$ cat src/rtl/weight_stream_fetcher_if.sv
// weight_stream_fetcher_if: job control, batched ROM port and one-weight-per-beat stream
interface weight_stream_fetcher_if #(
  parameter int DATA_WIDTH = 8,
  parameter int ADDR_WIDTH = 16,
  parameter int BATCH_SIZE = 8
);
  logic                             start;
  logic [ADDR_WIDTH-1:0]            base_addr;
  logic [ADDR_WIDTH:0]              num_weights;
  logic [ADDR_WIDTH-1:0]            rom_addr;
  logic [DATA_WIDTH*BATCH_SIZE-1:0] rom_data;
  logic [DATA_WIDTH-1:0]            w_data;
  logic                             w_valid;
  logic                             w_ready;
  logic                             w_last;
  logic                             busy;
  logic                             done;
  modport master (
    input  start, base_addr, num_weights, rom_data, w_ready,
    output rom_addr, w_data, w_valid, w_last, busy, done
  );
  modport slave (
    output start, base_addr, num_weights, rom_data, w_ready,
    input  rom_addr, w_data, w_valid, w_last, busy, done
  );
endinterface

$ cat src/rtl/weight_stream_fetcher.sv
// weight_stream_fetcher: walks a weight region in ROM batches and serialises them into a beat stream
module weight_stream_fetcher #(
  parameter int DATA_WIDTH = 8,
  parameter int ADDR_WIDTH = 16,
  parameter int BATCH_SIZE = 8,
  parameter int FIFO_DEPTH = 2
) (
  input logic clk,
  input logic rst_n,
  weight_stream_fetcher_if.master bus
);
  localparam int BW = DATA_WIDTH * BATCH_SIZE;
  localparam int PW = $clog2(FIFO_DEPTH);
  localparam int BI = $clog2(BATCH_SIZE);
  localparam int CW = ADDR_WIDTH + 1;
  typedef enum logic [1:0] {IDLE, RUN, DONE} state_t;
  state_t state, state_nxt;
  logic [CW-1:0] n_q, total_q, issued_q, beats_q;
  logic [BI-1:0] idx_q;
  logic inflight_q;
  logic [BW-1:0] mem [FIFO_DEPTH];
  logic [PW-1:0] wr_q, rd_q;
  logic [PW:0] cnt_q;
  logic [ADDR_WIDTH-1:0] rom_addr_q;
  logic [DATA_WIDTH-1:0] w_data_q, head_byte;
  logic w_valid_q, w_last_q;
  logic go, issue, adv, load, pop, last_acc, final_beat;
  always_comb begin
    go = bus.start && state == IDLE;
    issue = state == RUN && issued_q < total_q &&
            (PW+2)'(cnt_q) + (PW+2)'(inflight_q) < (PW+2)'(FIFO_DEPTH);
    adv = !w_valid_q || bus.w_ready;
    final_beat = beats_q + CW'(1) == n_q;
    load = state == RUN && adv && cnt_q != '0 && beats_q < n_q;
    pop = load && (idx_q == BI'(BATCH_SIZE - 1) || final_beat);
    head_byte = mem[rd_q][idx_q*DATA_WIDTH +: DATA_WIDTH];
    last_acc = w_valid_q && bus.w_ready && w_last_q;
    state_nxt = state == IDLE ? (go ? (bus.num_weights == '0 ? DONE : RUN) : IDLE) :
                state == RUN  ? (last_acc ? DONE : RUN) : IDLE;
    bus.busy = state != IDLE;
    bus.done = state == DONE;
    bus.rom_addr = rom_addr_q;
    bus.w_data = w_data_q;
    bus.w_valid = w_valid_q;
    bus.w_last = w_last_q;
  end
  always_ff @(posedge clk or negedge rst_n)
    if (!rst_n) state <= IDLE;
    else state <= state_nxt;
  // FIFO storage needs no reset: occupancy is tracked by cnt_q
  always_ff @(posedge clk)
    if (inflight_q) mem[wr_q] <= bus.rom_data;
  always_ff @(posedge clk or negedge rst_n) begin
    if (!rst_n) begin
      n_q <= '0;
      total_q <= '0;
      issued_q <= '0;
      beats_q <= '0;
      idx_q <= '0;
      inflight_q <= 1'b0;
      wr_q <= '0;
      rd_q <= '0;
      cnt_q <= '0;
      rom_addr_q <= '0;
      w_data_q <= '0;
      w_valid_q <= 1'b0;
      w_last_q <= 1'b0;
    end else begin
      if (go) begin
        n_q <= bus.num_weights;
        total_q <= CW'((bus.num_weights + CW'(BATCH_SIZE - 1)) >> BI);
        issued_q <= '0;
        beats_q <= '0;
        idx_q <= '0;
        if (bus.num_weights != '0) rom_addr_q <= bus.base_addr;
      end
      // Advance the address only if another read follows, so it holds the last one afterwards
      if (issue) begin
        issued_q <= issued_q + CW'(1);
        if (issued_q + CW'(1) < total_q) rom_addr_q <= rom_addr_q + ADDR_WIDTH'(BATCH_SIZE);
      end
      inflight_q <= issue;
      if (inflight_q) wr_q <= wr_q + PW'(1);
      if (pop) rd_q <= rd_q + PW'(1);
      cnt_q <= cnt_q + (PW+1)'(inflight_q) - (PW+1)'(pop);
      if (load) begin
        w_data_q <= head_byte;
        w_last_q <= final_beat;
        beats_q <= beats_q + CW'(1);
        idx_q <= pop ? '0 : idx_q + BI'(1);
      end
      if (adv) w_valid_q <= load;
    end
  end
endmodule

$ cat src/flat_wrapper.sv
// flat-port wrapper written by rule: the top's interface ports become plain ports
module weight_stream_fetcher_flat 
#(
  parameter int DATA_WIDTH = 8,
  parameter int ADDR_WIDTH = 16,
  parameter int BATCH_SIZE = 8,
  parameter int FIFO_DEPTH = 2
)
  (clk, rst_n, bus_start, bus_base_addr, bus_num_weights, bus_rom_data, bus_w_ready, bus_rom_addr, bus_w_data, bus_w_valid, bus_w_last, bus_busy, bus_done);
  weight_stream_fetcher_if #(.DATA_WIDTH(DATA_WIDTH), .ADDR_WIDTH(ADDR_WIDTH), .BATCH_SIZE(BATCH_SIZE)) bus_i ();
  input logic clk;
  input logic rst_n;
  input wire logic [$bits(bus_i.start)-1:0] bus_start;
  input wire logic [$bits(bus_i.base_addr)-1:0] bus_base_addr;
  input wire logic [$bits(bus_i.num_weights)-1:0] bus_num_weights;
  input wire logic [$bits(bus_i.rom_data)-1:0] bus_rom_data;
  input wire logic [$bits(bus_i.w_ready)-1:0] bus_w_ready;
  output wire logic [$bits(bus_i.rom_addr)-1:0] bus_rom_addr;
  output wire logic [$bits(bus_i.w_data)-1:0] bus_w_data;
  output wire logic [$bits(bus_i.w_valid)-1:0] bus_w_valid;
  output wire logic [$bits(bus_i.w_last)-1:0] bus_w_last;
  output wire logic [$bits(bus_i.busy)-1:0] bus_busy;
  output wire logic [$bits(bus_i.done)-1:0] bus_done;
  assign bus_i.start = bus_start;
  assign bus_i.base_addr = bus_base_addr;
  assign bus_i.num_weights = bus_num_weights;
  assign bus_i.rom_data = bus_rom_data;
  assign bus_i.w_ready = bus_w_ready;
  assign bus_rom_addr = bus_i.rom_addr;
  assign bus_w_data = bus_i.w_data;
  assign bus_w_valid = bus_i.w_valid;
  assign bus_w_last = bus_i.w_last;
  assign bus_busy = bus_i.busy;
  assign bus_done = bus_i.done;
  weight_stream_fetcher #(.DATA_WIDTH(DATA_WIDTH), .ADDR_WIDTH(ADDR_WIDTH), .BATCH_SIZE(BATCH_SIZE), .FIFO_DEPTH(FIFO_DEPTH)) u_core (.clk(clk), .rst_n(rst_n), .bus(bus_i));
endmodule
$ cat config.mk
export PLATFORM = asap7
export DESIGN_NAME = weight_stream_fetcher_flat
export DESIGN_NICKNAME = d
export VERILOG_FILES = /design/src/rtl/weight_stream_fetcher_if.sv /design/src/rtl/weight_stream_fetcher.sv /design/src/flat_wrapper.sv
export SDC_FILE = /design/constraint.sdc
export NUM_CORES = 1
export LEC_CHECK = 0
export BUFFER_PORTS_ARGS = -buffer_cell BUFx2_ASAP7_75t_R
export CORE_MARGIN = 1
export CORE_UTILIZATION = 45
export CORNER = WC
export DETAILED_ROUTE_END_ITERATION = 12
export PLACE_DENSITY = 0.65
export SLEW_MARGIN = 5
export SYNTH_ARGS = -nofsm -noshare
export SYNTH_HDL_FRONTEND = slang
export SYNTH_SLANG_ARGS = --single-unit
$ cat constraint.sdc
# times in ps, capacitances in fF
create_clock -name clk -period 2050 [get_ports clk]
set_clock_uncertainty 15 [all_clocks]
set_input_delay 102.5 -clock clk [delete_from_list [all_inputs] [get_ports clk]]
set_output_delay 102.5 -clock clk [all_outputs]
set_load 5 [all_outputs]
# After elaboration in Yosys (flattened, before gate mapping)
# Memories as Yosys holds them, arrays and structs flattened.
# Cells that the tools add are included.
# totals
mem_bits_ro,0
latch_bits,0
mem_bits_rw,128
register_bits,101
mem_count,1
elab_cells,70
# op_classes
order_cmp,4
reduce_logical,19
muxes,17
mul,0
n_bitwise,0
eq_ne,4
shift,1
add_sub_neg,10
div_mod_pow,0
# memory_table
name,depth,width,read_ports,rd_clocked_by_memory_dff,wr,line,text
u_core.mem,2,64,1,0,1,weight_stream_fetcher.sv:21,logic [BW-1:0] mem [FIFO_DEPTH];
# op_table
operator,n
16-bit two-way mux,4
64-bit by 7-bit indexed part select with 8-bit output,1
17-bit two-way mux,3
"17-bit by 1-bit adder with 17-bit output, second input constant",2
17-bit by 14-bit < comparator with 1-bit output,2
"17-bit by 3-bit adder with 17-bit output, second input constant",1
17-bit equality test,1
17-bit zero test,1
17-bit < comparator,1
17-bit nonzero test,1
"16-bit by 4-bit adder with 16-bit output, second input constant",1
2-bit two-way mux,5
1-bit logical AND,9
3-bit two-way mux,3
2-bit nonzero test,4
2-bit by 1-bit adder with 3-bit output,1
"3-bit by 1-bit adder with 3-bit output, second input constant",1
"3-bit equality test, second input constant",1
"3-bit by 2-bit < comparator with 1-bit output, second input constant",1
"1-bit adder, second input constant",2
2-bit by 1-bit adder with 2-bit output,1
"2-bit by 1-bit equality test with 1-bit output, second input constant",1
"2-bit equality test, second input constant",1
2-bit zero test,1
4 further kinds,6

# Logic depth before layout (Yosys ltp)
# logic_depth
depth_word,8
ltp_mapped,12
ltp_nobuf,10

# Worst setup path before layout
# Ideal clock, no wire load.
# synth_timing
path_type,flip-flop to flip-flop
from,reg u_core.beats_q[1]
to,reg u_core.cnt_q[1]
required_time_ps,1995.7
slack_ps,1377.5
arrival_time_ps,618.1
stages_incl_launch_ff,11
setup_ps,39.3
n_path_buf,1
path_cell_list,DFFASRHQNx1 OR5x1 BUFx6f OR3x1 OR4x1 AO22x1 OR5x1 OA31x2 OR4x1 OAI21x1 XNOR2x1
# synth_via
elab_chain_len,5
word_cells_on_any_way,7
cone_classes,add/sub: 2; order compare: 1; eq/ne: 1; reduce/logical: 3
# synth_rtl
item,line,text
"start, declared",weight_stream_fetcher.sv:18,"logic [CW-1:0] n_q, total_q, issued_q, beats_q;"
"start signal, assigned",weight_stream_fetcher.sv:89,beats_q <= beats_q + CW'(1);
17-bit by 1-bit adder with 17-bit output,weight_stream_fetcher.sv:33,final_beat = beats_q + CW'(1) == n_q;
17-bit equality test,weight_stream_fetcher.sv:33,
1-bit logical OR,weight_stream_fetcher.sv:35,pop = load && (idx_q == BI'(BATCH_SIZE - 1) || final_beat);
1-bit logical AND (*),weight_stream_fetcher.sv:35,
2-bit by 1-bit subtractor with 2-bit output (*),weight_stream_fetcher.sv:85,cnt_q <= cnt_q + (PW+1)'(inflight_q) - (PW+1)'(pop);
"end signal, assigned",weight_stream_fetcher.sv:85,
"end, declared",weight_stream_fetcher.sv:23,logic [PW:0] cnt_q;
# Every way passes the cells marked *; elsewhere a longest branch is shown, timed or not.
# A chain may end at the register's enable or synchronous reset.

# Worst setup path after layout
# layout_timing
from,reg u_core.issued_q[8]
to,reg u_core.rom_addr_q[5] (netlist: u_core.bus.rom_addr[5])
# layout_via
elab_chain_len,4
word_cells_on_any_way,7
cone_classes,add/sub: 1; order compare: 2; mux: 2; reduce/logical: 2
# layout_rtl
item,line,text
"start, declared",weight_stream_fetcher.sv:18,
"start signal, assigned",weight_stream_fetcher.sv:79,issued_q <= issued_q + CW'(1);
17-bit by 1-bit adder with 17-bit output or 17-bit by 14-bit < comparator with 1-bit output (tied branches),"weight_stream_fetcher.sv:80, weight_stream_fetcher.sv:30",
17-bit by 14-bit < comparator with 1-bit output or 1-bit logical AND (tied branches),"weight_stream_fetcher.sv:80, weight_stream_fetcher.sv:30",
16-bit two-way mux or 1-bit logical AND (tied branches),"weight_stream_fetcher.sv:80, weight_stream_fetcher.sv:30",
16-bit two-way mux (*),weight_stream_fetcher.sv:78,if (issue) begin
"end signal, assigned",weight_stream_fetcher.sv:75,if (bus.num_weights != '0) rom_addr_q <= bus.base_addr;
"end signal, assigned",weight_stream_fetcher.sv:80,if (issued_q + CW'(1) < total_q) rom_addr_q <= rom_addr_q + ADDR_WIDTH'(BATCH_SIZE);
"end, declared",weight_stream_fetcher.sv:24,logic [ADDR_WIDTH-1:0] rom_addr_q;
# Marked as above.

==> summary.txt <==
Run status
  • Status: completed

Global route
  • Vias in the first global route: 12600
  • Pin count of the biggest net entering global routing: 72
  • First-pass GRT wire length: 6.25 mm
  • Gr ovfl total: 0
  • Total track usage: 9.71%

STA
  • Slew Limit Headroom: 8.54%
  • Fmax: 1220 MHz
  • Final min period: 820 ps
  • Final Cycle Share: 40.0%
  • TNS Setup: 0 ps
  • Pins Over Slew Limit: 0
  • Least-Margin Pin Slew: 293 ps
  • Final setup vio count: 0
  • Hold Vio Cnt, Final: 0
  • RSZ-0062 raised after global routing: false

Critical path
  • CP max-delay cell: DFFASRHQNx1
  • CP top delay family: compound AO/OA/AOI/OAI gates
  • Setup CP Type: reg -> reg
  • Worst path most repeated cell: OA211x2
  • Crit-path max FO: 22
  • Data required, critical path: 2154 ps
  • Worst path max stage delay: 139 ps
  • CP Capture Type: flop
  • Worst Path Buf+Inv: 1
  • Crit path arrival time: 924 ps
  • Worst Setup Start Kind: flop
  • CP Cell Sequence: XNOR2x2, OA211x2, OA211x2, OA211x2, OA21x2, INVx1, AND2x2, AO32x1, AO21x1

Die
  • IO Count: 129
  • DIE HEIGHT: 22.1 µm
  • Die Width: 22.1 µm
  • Die ar.: 490 µm²
  • Std-Cell Core Area: 401 µm²
  • Initial core utilization: 45.5%
  • # rows: 74

CTS
  • CTS H-tree depth: 1
  • Post-CTS Setup Bufs: 0
  • Worst skew pair latency: 154 ps
  • CTS max path bufs: 3
  • CTS tree: built
  • Clock transition at the registers of the reported paths: 23 ps
  • Clk sink count: 226
  • Clock Tree Root: BUFx4
  • Num CTS Buffers: 29
  • Post-CTS Resized: 0

Cells and area
  • Most common cell after layout, fill and taps aside: BUFx2
  • Area grow syn2layout: 17.8%
  • Antenna diode count: 0
  • Most frequent cells in the layout: 321 x BUFx2, 201 x AO21x1, 161 x NOR2x1, 150 x INVx1, 128 x DFFHQNx1
  • Fraction of final layout cells sized beyond drive strength 1: 34.7%
  • Finished Cell Area: 215 µm²
  • Fin nets: 1862

Yosys
  • Area leader, netlist: DFFHQNx1
  • Synth area leaders: DFFHQNx1 20%, DFFASRHQNx1 20%, AO21x1 9.6%, NOR2x1 7.7%, NAND2x1 5.2%
  • Synth warn: 1
  • Post-Syn Area per Cell: 0.130 µm²
  • Async SR Flop Fraction: 43.4%
  • Post-Syn Area: 182 µm²
  • Synth Register Bits: 226
  • Register area share after synthesis: 40.8%
  • Top-area cell type share of the netlist area: 20.5%
  • Netlist cell types: 42
  • Main synth FF type: DFFHQNx1
  • Cells after synthesis: 1400

Place
  • Placed inst area: 195 µm²
  • HPWL after DPL: 2.78 mm
  • Routability-driven placement congestion ratio: 0.576
  • IO Port Bufs: 128

Drt
  • DRT antenna net count: 0
  • DR DRC count: 0
  • Vias: 13500
  • WL/cell: 2.06 µm
  • Total Wirelength: 3.99 mm
  • Drt pass-1 iters: 4
  • DR iter-0 viols: 382
  • Drt via density: 7.00

Hold path
  • Hold WC Path Type: in -> async

Power and ir drop
  • VDD IR-drop max: 808 µV
  • Pleak: 2250 nW
  • Power density cells: 2800 mW/mm²

Job
  • Max-cap viol count: 0
## through the flow
step                      utilization [%]  power (mW)  setup slack, ps  instances  hold slack (ps)
final                                53.6       0.603             1230       1930             10.7
after global routing                 53.6       0.627             1207       1930             2.22
after CTS                            53.5       0.605             1237       1924            0.167
after detailed placement             48.5       0.513             1241       1702             69.5
after global placement               48.5       0.510             1251       1702             68.6
after floorplan                         -       0.478             1378       1497             59.3
## synthesized netlist by cell type (all sizes together) (35+ instances only)
cell / instances
DFFASRHQN: 98
DFFHQN: 128
INV: 150
BUF: 83
NAND2: 108
OA21: 60
XNOR2: 35
AO21: 201
AND2: 41
NOR2: 161
OR3: 48
AND3: 44
OA211: 71
## worst paths after layout
| check | start | to | slack, ps | cells after the start |
|---|---|---|---|---|
| min reg2reg | u_core.bus.w_data[0]$_DFFE_PN0P_ | u_core.bus.w_data[0]$_DFFE_PN0P_ | 74 | 1 |
| min | rst_n | u_core.issued_q[1]$_DFFE_PN0P_ | 11 | 2 |
| max in group asynchronous | rst_n | u_core.total_q[13]$_DFFE_PN0P_ | 1795 | 3 |
| min in group clk | bus_num_weights[7] | u_core.n_q[7]$_DFFE_PN0P_ | 15 | 3 |
| max reg2reg | u_core.issued_q[8]$_DFFE_PN0P_ | u_core.bus.rom_addr[5]$_DFFE_PN0P_ | 1230 | 9 |
| max | u_core.issued_q[8]$_DFFE_PN0P_ | u_core.bus.rom_addr[5]$_DFFE_PN0P_ | 1230 | 9 |
## state kept, by name (all words and copies together), names as in the netlist, 3 cells and up
| name | cells |
|---|---|
| u_core.mem | 128 |
| u_core.beats_q | 17 |
| u_core.n_q | 17 |
| u_core.bus.rom_addr | 16 |
| u_core.issued_q | 14 |
| u_core.total_q | 14 |
| u_core.bus.w_data | 8 |
| u_core.idx_q | 3 |
## metal layers
metal | vias up | wire length [µm] | track usage [%]
M4 | 85 | 355 | 2.44
M3 | 651 | 1940 | 20.0
M5 | 0 | 102 | 1.70
M2 | 7408 | 1590 | 23.2
M1 | 5363 | - | -
M7 | - | 0 | 0
M6 | 0 | 0 | 0
## what timing repair did
action,in CTS,in global routing
hold endpoints to repair,218,7
setup endpoints to repair,0,0
hold buffers,170,6
## area by class of cell
cell class | instances | area, µm²
multi-input combinational | 940 | 94.8
sequential | 226 | 74.5
clock inverter | 3 | 0.233
inverter | 150 | 6.58
fill | 2153 | 186
clock buffer | 49 | 7.10
tap | 148 | 4.32
timing repair buffer | 316 | 23.2
tie | 98 | 4.29
## power by group
| group | internal [mW] | switching (mW) | total (mW) |
|---|---|---|---|
| logic | 0.145 | 0.147 | 0.294 |
| registers | 0.178 | 0.0430 | 0.222 |
| clock network | 0.0505 | 0.0370 | 0.0877 |
| total | 0.374 | 0.227 | 0.603 |
## logic make-up after synthesis
group	Yosys count	synth area share, %
other	1	0.0240
DFF	226	40.8
xor gates and xnor gates	47	4.14
buffers and inverters	233	7.24
and+or+nand+nor	475	23.8
adders and majority gates	6	0.431
AOI/OAI and AO/OA	412	23.5
No activity file was read; power rests on OpenSTA's default activity.
